`src/rtl/bit_serial_adder.sv`:
```
// Serial WIDTH-bit add/subtract: one full_adder bit per clock, LSB first, with a registered carry.
// Latency WIDTH+1 cycles from accept to out_valid; out_ready low in DONE holds the result.

module full_adder (
    input  logic a_i,
    input  logic b_i,
    input  logic c_i,
    output logic s_o,
    output logic c_o
);
    assign s_o = a_i ^ b_i ^ c_i;
    assign c_o = (a_i & b_i) | (c_i & (a_i ^ b_i));
endmodule

module bit_serial_adder #(
    parameter int WIDTH = 8
) (
    input  logic             clk,
    input  logic             rst,
    input  logic             in_valid,
    output logic             in_ready,
    input  logic [WIDTH-1:0] A,
    input  logic [WIDTH-1:0] B,
    input  logic             Sub,
    output logic             out_valid,
    input  logic             out_ready,
    output logic [WIDTH-1:0] Sum,
    output logic             Cout,
    output logic             Overflow
);
    localparam int CW = $clog2(WIDTH) + 1;
    localparam logic [CW-1:0] LAST = CW'(WIDTH - 1);

    typedef enum logic [1:0] {IDLE, RUN, DONE} state_t;

    state_t             state_q;
    logic [WIDTH-1:0]   a_q, b_q, res_q, res_d;
    logic [WIDTH-1:0]   sum_q;
    logic [CW-1:0]      cnt_q;
    logic               carry_q, cout_q, ovf_q;
    logic               fa_s, fa_c, c_msb;

    full_adder u_fa (
        .a_i (a_q[0]),
        .b_i (b_q[0]),
        .c_i (carry_q),
        .s_o (fa_s),
        .c_o (fa_c)
    );

    assign res_d = {fa_s, res_q[WIDTH-1:1]};
    // On the MSB cycle the registered carry is exactly the carry into the MSB.
    assign c_msb = carry_q;

    always_ff @(posedge clk) begin
        if (rst) begin
            state_q <= IDLE;
            a_q     <= '0;
            b_q     <= '0;
            res_q   <= '0;
            carry_q <= 1'b0;
            cnt_q   <= '0;
            sum_q   <= '0;
            cout_q  <= 1'b0;
            ovf_q   <= 1'b0;
        end else begin
            case (state_q)
                IDLE: begin
                    if (in_valid) begin
                        a_q     <= A;
                        b_q     <= Sub ? ~B : B;
                        carry_q <= Sub;
                        cnt_q   <= '0;
                        res_q   <= '0;
                        state_q <= RUN;
                    end
                end
                RUN: begin
                    a_q     <= a_q >> 1;
                    b_q     <= b_q >> 1;
                    res_q   <= res_d;
                    carry_q <= fa_c;
                    cnt_q   <= cnt_q + CW'(1);
                    if (cnt_q == LAST) begin
                        sum_q   <= res_d;
                        cout_q  <= fa_c;
                        ovf_q   <= c_msb ^ fa_c;
                        state_q <= DONE;
                    end
                end
                DONE: begin
                    if (out_ready) state_q <= IDLE;
                end
                default: state_q <= IDLE;
            endcase
        end
    end

    assign in_ready  = (state_q == IDLE);
    assign out_valid = (state_q == DONE);
    assign Sum       = sum_q;
    assign Cout      = cout_q;
    assign Overflow  = ovf_q;
endmodule

```
`config.mk`:
```
export PLATFORM = asap7
export DESIGN_NAME = bit_serial_adder
export DESIGN_NICKNAME = d
export VERILOG_FILES = /design/src/rtl/bit_serial_adder.sv
export SDC_FILE = /design/constraint.sdc
export NUM_CORES = 1
export LEC_CHECK = 0
export BUFFER_PORTS_ARGS = -buffer_cell BUFx2_ASAP7_75t_R
export CORE_MARGIN = 1
export CORE_UTILIZATION = 56
export CORNER = TC
export DETAILED_ROUTE_END_ITERATION = 10
export PLACE_DENSITY = 0.79
export SYNTH_ARGS = -nofsm -noshare
export SYNTH_HDL_FRONTEND = slang
export SYNTH_SLANG_ARGS = --single-unit
```
`constraint.sdc`:
```
# times in ps, capacitances in fF
create_clock -name clk -period 270 [get_ports clk]
set_clock_uncertainty 5 [all_clocks]
set_input_delay 40.5 -clock clk [delete_from_list [all_inputs] [get_ports clk]]
set_output_delay 40.5 -clock clk [all_outputs]
set_load 5 [all_outputs]
```
# --- Word level (Yosys, flattened, before mapping) ---
# Cells that the tools add are included.
word_totals:
  register_bits: 41
  in_bits: 21
op_classes:
  n_addsub: 1
  n_eq_ne: 6
  n_mux: 15
  bitwise_logic: 7
  reduce_logical: 5
op_table:
  columns: ["operator", "n"]
  rows:
  - ["$pmux W8 S2", 3]
  - ["$mux W8", 4]
  - ["$not A8 Y8", 1]
  - ["$pmux W4 S2", 1]
  - ["$mux W2", 3]
  - ["$pmux W2 S3", 1]
  - ["$add A4 B1 Y4 const B", 1]
  - ["$eq A4 B3 Y1 const B", 1]
  - ["$mux W4", 1]
  - ["$ne A2 B2 Y1 const B", 2]
  - ["$reduce_and A2 Y1", 2]
  - ["$reduce_and A3 Y1", 1]
  - ["$xor A1 B1 Y1", 3]
  - ["$and A1 B1 Y1", 2]
  - ["$eq A2 B1 Y1 const B", 1]
  - ["$eq A2 B2 Y1 const B", 1]
  - ["$logic_not A2 Y1", 1]
  - ["$ne A2 B1 Y1 const B", 1]
  - ["$pmux W1 S2", 1]
  - ["$reduce_bool A2 Y1", 1]
  - ["$mux W1", 1]
  - ["$or A1 B1 Y1", 1]

# --- Logic depth before layout (Yosys ltp) ---
# Gate-level depths: netlist of the first run.
logic_depth:
  depth_word: 4
  ltp_mapped: 6
  mapped_depth_nobuf: 5

# --- Hierarchy ---
# A second synthesis of the first run with hierarchy kept.
unflattened:
  hier_cells: 193
  hier_area_um2: 27.425
by_module_without_submodules:
  columns: ["mod", "instances", "cells_each", "area_each_um2", "seq_area_each_um2"]
  rows:
  - ["bit_serial_adder", 1, 190, 27.075, 11.664]
  - ["full_adder", 1, 3, 0.350, 0.000]

# --- Least setup slack after synthesis of the first run ---
# Ideal clock, no wire load.
synth_timing:
  path_kind: "register to register"
  from: "register state_q[0]"
  to: "register res_q[7]"
  setup_time_ps: 17.3
  arrival_time_ps: 204.8
  setup_slack_ps: 43.0
  stages_incl_launch_ff: 7
  path_buffers: 2
  cell_sequence: "DFFHQNx1 > INVx1 > BUFx3 > NAND2x2 > BUFx3 > OAI22x1 > AND2x2"
synth_between:
  elab_chain_len: 3
  word_cells_on_any_way: 6
  cone_classes: "eq/ne (2); mux (1); reduce/logical (3)"
synth_lines:
  columns: ["element", "line_no", "rtl"]
  rows:
  - ["start: declaration", "36", "state_t state_q;"]
  - ["start signal: assignment", "57", "state_q <= IDLE;"]
  - ["start signal: assignment", "75", "state_q <= RUN;"]
  - ["start signal: assignment", "88", "state_q <= DONE;"]
  - ["$eq A2 B1 Y1 or $logic_not A2 Y1 (tied branches)", "67", "case (state_q)"]
  - ["$reduce_bool A2 Y1 (no source line) or $ne A2 B2 Y1 (tied branches)", null, null]
  - ["$reduce_and A2 Y1 (no source line)", null, null]
  - ["end signal: assignment", "81", "res_q <= res_d;"]
  - ["end: declaration", "37", "logic [WIDTH-1:0] a_q, b_q, res_q, res_d;"]
# Several ways; a longest one is shown, not always the timed one.
# A chain may end at the register's enable or synchronous reset.

# --- Final worst setup path of the first run ---
layout_timing:
  from: "register state_q[1]"
  to: "register cnt_q[3]"
layout_between:
  elab_chain_len: 3
  word_cells_on_any_way: 6
  cone_classes: "eq/ne (2); mux (1); reduce/logical (3)"
layout_lines:
  columns: ["element", "line_no", "rtl"]
  rows:
  - ["$eq A2 B1 Y1 or $logic_not A2 Y1 (tied branches)", "67", null]
  - ["$reduce_bool A2 Y1 (no source line) or $ne A2 B2 Y1 (tied branches)", null, null]
  - ["$reduce_and A2 Y1 (no source line)", null, null]
  - ["end signal: assignment", "83", "cnt_q <= cnt_q + CW'(1);"]
  - ["end: declaration", "39", "logic [CW-1:0] cnt_q;"]
# Several ways; a longest one is shown, not always the timed one.

==> results of run 1 <==
[placed cells by master (no fill, tap or decap), drive strengths merged]
master,netlist,layout
AND2,14,14
AND3,5,5
AND5,1,1
AO21,9,9
AO222,7,7
AO32,5,5
AOI21,9,9
AOI211,1,1
AOI221,5,5
BUF,10,48
DFFHQN,40,40
FA,1,1
INV,29,30
NAND2,11,11
NOR2,6,6
OA21,12,12
OA211,4,4
OAI21,2,2
OAI22,6,6
OR3,3,3
OR4,1,1
XNOR2,1,1
XOR2,9,9
[what timing repair did]
item | 4_1_cts | 5_1_grt
setup buffers | 0 | 1
resized for setup | 0 | 1
hold buffers | 0 | 1
endpoints found under the hold margin | 0 | 1
endpoints found under the setup margin | 0 | 1
[worst max-delay path: cells and delay by family (launching register included)]
| family | cells | cell delay (ps) |
|---|---|---|
| buffers and inverters | 2 | 53 |
| flip-flops | 1 | 71 |
| AO/OA/AOI/OAI | 2 | 64 |
| AND/OR/NAND/NOR | 1 | 45 |
[worst paths after layout]
check,end,slack [ps]
setup / recovery,cnt_q[3]$_SDFFE_PP0P_,21
hold / removal,a_q[0]$_SDFFE_PP0P_,4
setup reg to reg,cnt_q[3]$_SDFFE_PP0P_,21
hold reg to reg,Cout$_SDFFE_PP0P_,46
[power breakdown]
group          switching [W]   total, W  internal, W
Combinational      0.0000293  0.0000573    0.0000279
Sequential        0.00000465   0.000189     0.000184
Clock              0.0000576  0.0000971    0.0000395
Total              0.0000916   0.000343     0.000252
[cell type report]
cell class,count,area [um^2],area share [%]
Multi-Input combinational cell,112,13.3,42.2
Sequential cell,40,11.7,37.0
Timing Repair Buffer,41,3.11,9.84
Tap cell,50,1.46,4.62
Inverter,29,1.27,4.02
Clock buffer,7,0.642,2.03
Clock inverter,1,0.0729,0.231
[logic make-up (layout without fill, tap and decap cells)]
kind of cell | Yosys count | count (layout) | synth area share, %
adders and majority gates | 1 | 1 | 0.753
xor gates and xnor gates | 10 | 10 | 5.92
and+or+nand+nor | 41 | 41 | 14.3
AOI/OAI and AO/OA | 60 | 60 | 28.2
buffers and inverters | 39 | 78 | 7.80
DFF | 40 | 40 | 43.0
[registers in the layout, indices dropped and copies added (netlist names)]
name and count:
Cout 1, b_q 8, a_q 8, res_q 7
state_q 2, c_msb 1, Sum 8, cnt_q 4
Overflow 1
[per-stage QoR]
| stage | setup slack (ps) | area [um^2] |
|---|---|---|
| global route | 12.4 | 31.6 |
| CTS | 2.52 | 31.4 |
| global placement | 31.4 | 30.7 |
| finish | 21.2 | 31.6 |
| detailed placement | 27.5 | 30.7 |
| floorplan | 43.0 | 27.1 |
[metal layers]
metal	up-vias	wire length, um
M1	732	-
M7	-	0
M5	0	24
M6	0	0
M3	107	217
M4	23	45
M2	947	176
==> summary.md, run 1 <==
| Metric | Value |
|---|---|
| CP Data Arrival Time | `290 ps` |
| Unrepaired setup endpoints after global routing | `false` |
| HP Start | `A[0]` |
| Slew @ Worst Pin | `89.3 ps` |
| Synthesized cell area | `27.1 um^2` |
| Hold Path Depth | `3` |
| Reg-to-Reg Start | `state_q[1]$_SDFFE_PP0P_` |
| Max Cap Viol | `0` |
| Clock tree root buffer cell | `BUFx2` |
| Detailed-route DRC error count | `0` |
| Synthesized flop and latch total | `40` |
| Peak VDD IR | `2670 uV` |
| Worst Reg-to-Reg Cells | `5` |
| Nets@finish | `251` |
| First drt pass iteration count | `4` |
| Post-route total power | `0.000343 W` |
| Setup TNS | `0 ps` |
| Min cycle time layout | `249 ps` |
| Req. time, crit path | `311 ps` |
| Die Area | `80.2 um^2` |
| Post-Place Cells | `270` |
| Global-route wire length before repair | `760 um` |
| Grt total ovfl | `0` |
| WL per Instance | `1.66 um` |
| Total GRT Usage | `7.59%` |
| GRT M4 Usage | `2.73%` |
| Crit. End Element | `flop` |
| Top-Level Pins | `33` |
| Largest net degree at the start of global routing | `20` |
| Initial core utilization | `58.1%` |
| Setup-failing EPs final | `0` |
| Syn avg cell area | `0.142 um^2` |
| Leak | `26.6 nW` |
| Number of core rows | `25` |
| Max stage delay on crit path | `71 ps` |
| Die width | `8.96 um` |
| WHS | `3.95 ps` |
| Diodes inserted | `0` |
| Routed Antenna Nets | `0` |
| I/O Buffers | `32` |
| Crit-path cells | `BUFx3 > BUFx3 > NAND2x2 > OA211x2 > OA21x2` |
| HP Class | `input pin to flop` |
| Via count of the first global-routing pass | `1,781` |
| Share of the synthesized area in the top cell type | `43.0%` |
| # fillers | `239` |
| Starting DRT DRC Count | `22` |
| H-tree levels | `2` |
| Vias | `1,809` |
| Share of cells above drive strength 1 | `43.5%` |
| Final hold vios | `0` |
| Fin. max-slew vios | `0` |
| HPWL Detailed | `361 um` |
| Largest cells by area after synthesis | `DFFHQNx1 (43%), XOR2x2 (5.3%), INVx1 (4.7%), AND2x2 (4.5%), AO222x2 (4.5%)` |
| Biggest area consumer among synthesized cells | `DFFHQNx1` |
| M2 Usage GRT | `15.7%` |
| Routed vias/inst | `6.46` |
| Clock sink count | `40` |
| Worst setup startpoint | `state_q[1]$_SDFFE_PP0P_` |
| Final core utilization | `67.6%` |
| Outcome | `finished clean` |
| CP Launch Type | `flop` |
| Core Region | `46.7 um^2` |
| M3 usage | `14.8%` |
| Routability Congestion | `0.509` |
| Async SR Flop Fraction | `0%` |
| Top-count cell post-synth | `DFFHQNx1` |
| Top_reg_cell synth | `DFFHQNx1` |
| Slew HR | `72.1%` |
| Critical path's slowest cell | `DFFHQNx2` |
| Clock tree buffer depth | `2` |
| WS Path Type | `flop to flop` |
| Peak Freq | `4.02 GHz` |
| Pwr/cell area | `10,900 nW/um^2` |
| Yosys warning count | `1` |
| TritonCTS clock tree | `built` |
| CTS Buf Count | `5` |
| Worst skew pair latency | `56 ps` |
| Post-Syn Nets | `213` |
| Area growth syn-to-layout | `16.4%` |
| Layout Cells excl Fill | `280` |
| Most frequent cells after synthesis | `DFFHQNx1 (40), INVx1 (29), AND2x2 (14), OA21x2 (12), NAND2x1 (10)` |
| Unique masters post-synth | `26` |
| Most used routing layer | `M2` |
| Crit path top cell by count | `BUFx3` |
| Register area share after synthesis | `43.0%` |
| Final Cycle Share | `92.1%` |
| Die Span Y | `8.96 um` |
| Maximum fanout along the worst path | `19` |
| Total Wirelength | `464 um` |
| Synthesized instance count | `191` |
| Clock transition at path regs | `41 ps` |
Power figures use the tool's default switching activity.
==> run 2: changes to the inputs <==
--- a/config.mk
+++ b/config.mk
@@ -11,3 +11,5 @@
 export CORNER = TC
+export CTS_CLUSTER_SIZE = 24
 export DETAILED_ROUTE_END_ITERATION = 10
+export GPL_TIMING_DRIVEN = 0
 export PLACE_DENSITY = 0.79
==> constraint.sdc (replaced) <==
# times in ps, capacitances in fF
create_clock -name clk -period 270 [get_ports clk]
set_clock_uncertainty 5 [all_clocks]
set_input_delay 54 -clock clk [delete_from_list [all_inputs] [get_ports clk]]
set_output_delay 54 -clock clk [all_outputs]
set_load 5 [all_outputs]
==> summary.md, run 2 (same netlist as run 1, synthesis figures left out) <==
| Metric | Value |
|---|---|
| Crit. End Element | `output pin` |
| Peak Freq | `3.85 GHz` |
| TritonCTS clock tree | `built` |
| Slew HR | `77.7%` |
| Area growth syn-to-layout | `16.7%` |
| Layout Cells excl Fill | `279` |
| Reg2reg setup slack | `15 ps` |
| Maximum fanout along the worst path | `4` |
| Share of cells above drive strength 1 | `42.8%` |
| Starting DRT DRC Count | `42` |
| Fin. max-slew vios | `0` |
| Family with the most delay on the worst path | `flip-flops` |
| Buf/Inv on CP | `2` |
| Leak | `26.7 nW` |
| Routability Congestion | `0.503` |
| HPWL Detailed | `365 um` |
| Clock tree root buffer cell | `BUFx2` |
| M3 wire len | `235 um` |
| Initial core utilization | `58.1%` |
| I/O Buffers | `30` |
| Outcome | `finished clean` |
| CP Data Arrival Time | `201 ps` |
| Peak VDD IR | `2500 uV` |
| CTS resizes | `0` |
| Total GRT Usage | `7.83%` |
| Most common cell after layout, fill and taps aside | `BUFx2` |
| Die Area | `80.2 um^2` |
| Switching Share | `25.3%` |
| Clk pwr share | `31.5%` |
| Clock sink count | `40` |
| Hold_buf cts | `0` |
| Slew @ Worst Pin | `71.3 ps` |
| Number of core rows | `25` |
| Worst setup startpoint | `state_q[1]$_SDFFE_PP0P_` |
| First drt pass iteration count | `4` |
| Diodes inserted | `0` |
| Pwr/cell area | `11,400 nW/um^2` |
| Nets@finish | `250` |
| # fillers | `234` |
| Routed Antenna Nets | `0` |
| Largest net degree at the start of global routing | `13` |
| Vias | `1,826` |
| Setup bufs post-CTS | `0` |
| Comb pwr share | `15.8%` |
| Hold Path Depth | `3` |
| Setup-failing EPs final | `0` |
| Final Cycle Share | `96.1%` |
| CTS Buf Count | `5` |
| Grt total ovfl | `0` |
| DRT M2 WL | `177 um` |
| Top-Level Pins | `33` |
| P_sw | `0.0000910 W` |
| Reg-to-Reg Start | `state_q[0]$_SDFFE_PP0P_` |
| Stages on the worst setup path | `3` |
| Seq pwr share | `52.7%` |
| Worst Setup EP | `out_valid` |
| Routed vias/inst | `6.54` |
| Die Span Y | `8.96 um` |
| Max stage delay on crit path | `68 ps` |
| WS Path Type | `flop to output pin` |
| RR Endpoint | `res_q[3]$_SDFFE_PP0P_` |
| Global-route wire length before repair | `798 um` |
| Unrepaired setup endpoints after global routing | `false` |
| Final core utilization | `67.8%` |
| Crit-path cells | `INVx1 > AND2x2 > BUFx2` |
| Total Wirelength | `477 um` |
| Req. time, crit path | `211 ps` |
| Critical path's slowest cell | `DFFHQNx1` |
| Internal | `0.000269 W` |
| Post-Place Cells | `271` |
| Worst Reg-to-Reg Cells | `6` |
| Most frequent cells in the layout | `BUFx2 (41), DFFHQNx1 (40), INVx1 (29)` |
| Detailed-route DRC error count | `0` |
| Post-route total power | `0.000360 W` |
| WL per Instance | `1.71 um` |
| Setup TNS | `0 ps` |
| Via count of the first global-routing pass | `1,781` |
| Final hold vios | `0` |
| Max Cap Viol | `0` |
| H-tree levels | `2` |
| Clock tree buffer depth | `2` |
| Core Region | `46.7 um^2` |
| WL M4 | `44 um` |
| Min cycle time layout | `260 ps` |
| Die width | `8.96 um` |
| CP Launch Type | `flop` |
| HP Class | `input pin to flop` |
| Worst skew pair latency | `55 ps` |
| Clock transition at path regs | `34 ps` |
==> run 2: final cells by class <==
type	count	area [um^2]	share of cell area, %
inverters	29	1.27	4.01
plain buffers	10	0.846	2.67
multi-input cells	112	13.3	42.1
flip-flops and latches	40	11.7	36.9
well taps	50	1.46	4.61
repair buffers	30	2.19	6.91
clock buffers	8	0.889	2.81
==> run 2: metrics by stage <==
| step | area (um^2) | hold WS [ps] | worst slack (ps) |
|---|---|---|---|
| floorplan | 27.1 | 46.4 | 43.0 |
| global placement | 30.7 | 47.5 | 25.4 |
| detailed placement | 30.7 | 48.6 | 21.1 |
| CTS | 31.6 | 14.5 | 9.29 |
| global route | 31.6 | 13.3 | 0.0687 |
| finish | 31.6 | 16.9 | 10.4 |
==> run 2: how the worst min path moves through the flow <==
stage / startpoint / end / slack, ps
after global placement: Sum[4]$_SDFFE_PP0P_ / Sum[4]$_SDFFE_PP0P_ / 48
final: out_ready / state_q[1]$_SDFFE_PP0P_ / 17
after global routing: out_ready / state_q[1]$_SDFFE_PP0P_ / 13
after detailed placement: Sum[7]$_SDFFE_PP0P_ / Sum[7]$_SDFFE_PP0P_ / 49
after floorplan: Cout$_SDFFE_PP0P_ / Cout$_SDFFE_PP0P_ / 46
after CTS: out_ready / state_q[1]$_SDFFE_PP0P_ / 15
==> run 2: power groups by stage <==
| stage | clock network [W] | registers [W] | logic [W] |
|---|---|---|---|
| 2_1_floorplan | 0 | 0.000197 | 0.0000463 |
| 3_3_place_gp | 0 | 0.000197 | 0.0000554 |
| 3_5_place_dp | 0 | 0.000197 | 0.0000565 |
| 4_1_cts | 0.000114 | 0.000189 | 0.0000567 |
| 5_1_grt | 0.000119 | 0.000190 | 0.0000593 |
| 6_report | 0.000113 | 0.000190 | 0.0000566 |
==> run 2: routing by layer <==
metal | up-vias | global-route usage [%]
M7 | - | 0
M6 | 0 | 0
M5 | 2 | 2.69
M4 | 22 | 3.04
M3 | 94 | 16.1
M2 | 978 | 16.3
M1 | 730 | -
==> run 2: worst min-delay path, delay by kind of cell <==
| kind | cells | cell delay [ps] |
|---|---|---|
| compound gates | 1 | 9 |
| simple gates | 1 | 16 |
| buf+inv | 1 | 13 |
==> run 3: changes to the inputs <==
GPL_TIMING_DRIVEN = unset   (was 0)
==> summary.md, run 3 (same netlist as run 1, synthesis figures left out) <==
| Metric | Value |
|---|---|
| Outcome | `finished clean` |
| Global-route wire length before repair | `780 um` |
| Routability Congestion | `0.505` |
| Top-Level Pins | `33` |
| DRT M2 WL | `177 um` |
| Slew @ Worst Pin | `87.4 ps` |
| Clock sink count | `40` |
| Area growth syn-to-layout | `15.9%` |
| Grt total ovfl | `0` |
| Final Cycle Share | `95.4%` |
| Nets@finish | `250` |
| HP Class | `input pin to flop` |
| Unrepaired setup endpoints after global routing | `false` |
| WS Path Type | `flop to output pin` |
| Largest net degree at the start of global routing | `20` |
| CP Launch Type | `flop` |
| Req. time, crit path | `211 ps` |
| CTS Buf Count | `5` |
| Maximum fanout along the worst path | `6` |
| Diodes inserted | `0` |
| Most common cell after layout, fill and taps aside | `DFFHQNx1` |
| Pwr/cell area | `10,600 nW/um^2` |
| Total Wirelength | `467 um` |
| Via count of the first global-routing pass | `1,813` |
| Max stage delay on crit path | `64 ps` |
| First drt pass iteration count | `3` |
| Setup TNS | `0 ps` |
| Routed Antenna Nets | `0` |
| Number of core rows | `25` |
| Max Cap Viol | `0` |
| Die width | `8.96 um` |
| Post-route total power | `0.000333 W` |
| Worst skew pair latency | `53 ps` |
| CP Data Arrival Time | `199 ps` |
| Routed vias/inst | `6.50` |
| Vias | `1,807` |
| Fin. max-slew vios | `0` |
| Most frequent cells in the layout | `DFFHQNx1 (40), BUFx2 (37), INVx1 (29)` |
| Peak Freq | `3.88 GHz` |
| HPWL Detailed | `364 um` |
| Die Area | `80.2 um^2` |
| WL per Instance | `1.68 um` |
| # fillers | `251` |
| Initial core utilization | `58.1%` |
| Reg2reg setup slack | `23 ps` |
| Slew HR | `72.7%` |
| Detailed-route DRC error count | `0` |
| CTS resizes | `0` |
| Critical path's slowest cell | `DFFHQNx1` |
| Leak | `26.5 nW` |
| Final hold vios | `0` |
| Crit. End Element | `output pin` |
| Clock tree root buffer cell | `BUFx2` |
| Reg area | `11.7 um^2` |
| H-tree levels | `2` |
| Crit-path cells | `BUFx6f > AND2x2 > BUFx2` |
| Core Region | `46.7 um^2` |
| Starting DRT DRC Count | `32` |
| Setup-failing EPs final | `0` |
| Peak VDD IR | `2090 uV` |
| Min cycle time layout | `258 ps` |
| TritonCTS clock tree | `built` |
| Clock transition at path regs | `35 ps` |
| M3 wire len | `228 um` |
| Share of cells above drive strength 1 | `42.5%` |
| Clock tree buffer depth | `2` |
| Total GRT Usage | `7.70%` |
| WL M4 | `40 um` |
| Multi-input gate area | `13.3 um^2` |
| Die Span Y | `8.96 um` |
| I/O Buffers | `32` |
==> run 3: worst paths after layout <==
path                                start                      end  cells after the start
hold / removal                  out_ready  state_q[1]$_SDFFE_PP0P_                      3
setup reg to reg    cnt_q[1]$_SDFFE_PP0P_      Sum[3]$_SDFFE_PP0P_                      4
setup / recovery  state_q[1]$_SDFFE_PP0P_                 in_ready                      3
hold reg to reg       Sum[7]$_SDFFE_PP0P_      Sum[7]$_SDFFE_PP0P_                      1
==> run 3: layout make-up <==
cell class	instances	area share, %
Timing Repair Buffer	40	9.84
Clock buffer	7	1.90
Sequential cell	40	37.1
Inverter	29	4.04
Multi-Input combinational cell	112	42.4
Tap cell	50	4.64
==> run 3: worst max-delay path: cells and delay by family, from the launching register on <==
family                 cells  cell delay [ps]
flip-flops                 1               64
AND/OR/NAND/NOR            1               26
buffers and inverters      2               55
==> run 3: what timing repair did <==
item,in CTS,in global routing
endpoints found under the hold margin,0,0
hold buffers,0,0
setup endpoints to repair,1,0
setup buffers,1,0
==> run 3: where the power goes <==
part | leakage (nW) | total, W | switching [W] | internal [W]
registers | 8.88 | 0.000189 | 0.00000472 | 0.000184
clock network | 0.614 | 0.0000872 | 0.0000548 | 0.0000324
logic | 17.0 | 0.0000571 | 0.0000293 | 0.0000277
==> run 3: stage by stage <==
stage          std cells  hold slack [ps]  util [%]  cell area [um^2]  worst slack [ps]
2_1_floorplan        191             46.4         -              27.1              43.0
3_3_place_gp         270             47.9      65.7              30.7              31.6
3_5_place_dp         270             48.2      65.7              30.7              27.0
4_1_cts              278             17.1      67.3              31.4              14.1
5_1_grt              278             14.5      67.3              31.4              5.31
6_report             278             16.8      67.3              31.4              12.4
==> run 3: routing by layer <==
metal / vias to the layer above / global-route usage [%] / part of all wire (%)
M1: 729 / - / -
M2: 968 / 15.7 / 38
M3: 87 / 15.6 / 49
M4: 23 / 3.20 / 8.6
M5: 0 / 2.97 / 4.5
M6: 0 / 0 / 0
M7: - / 0 / 0
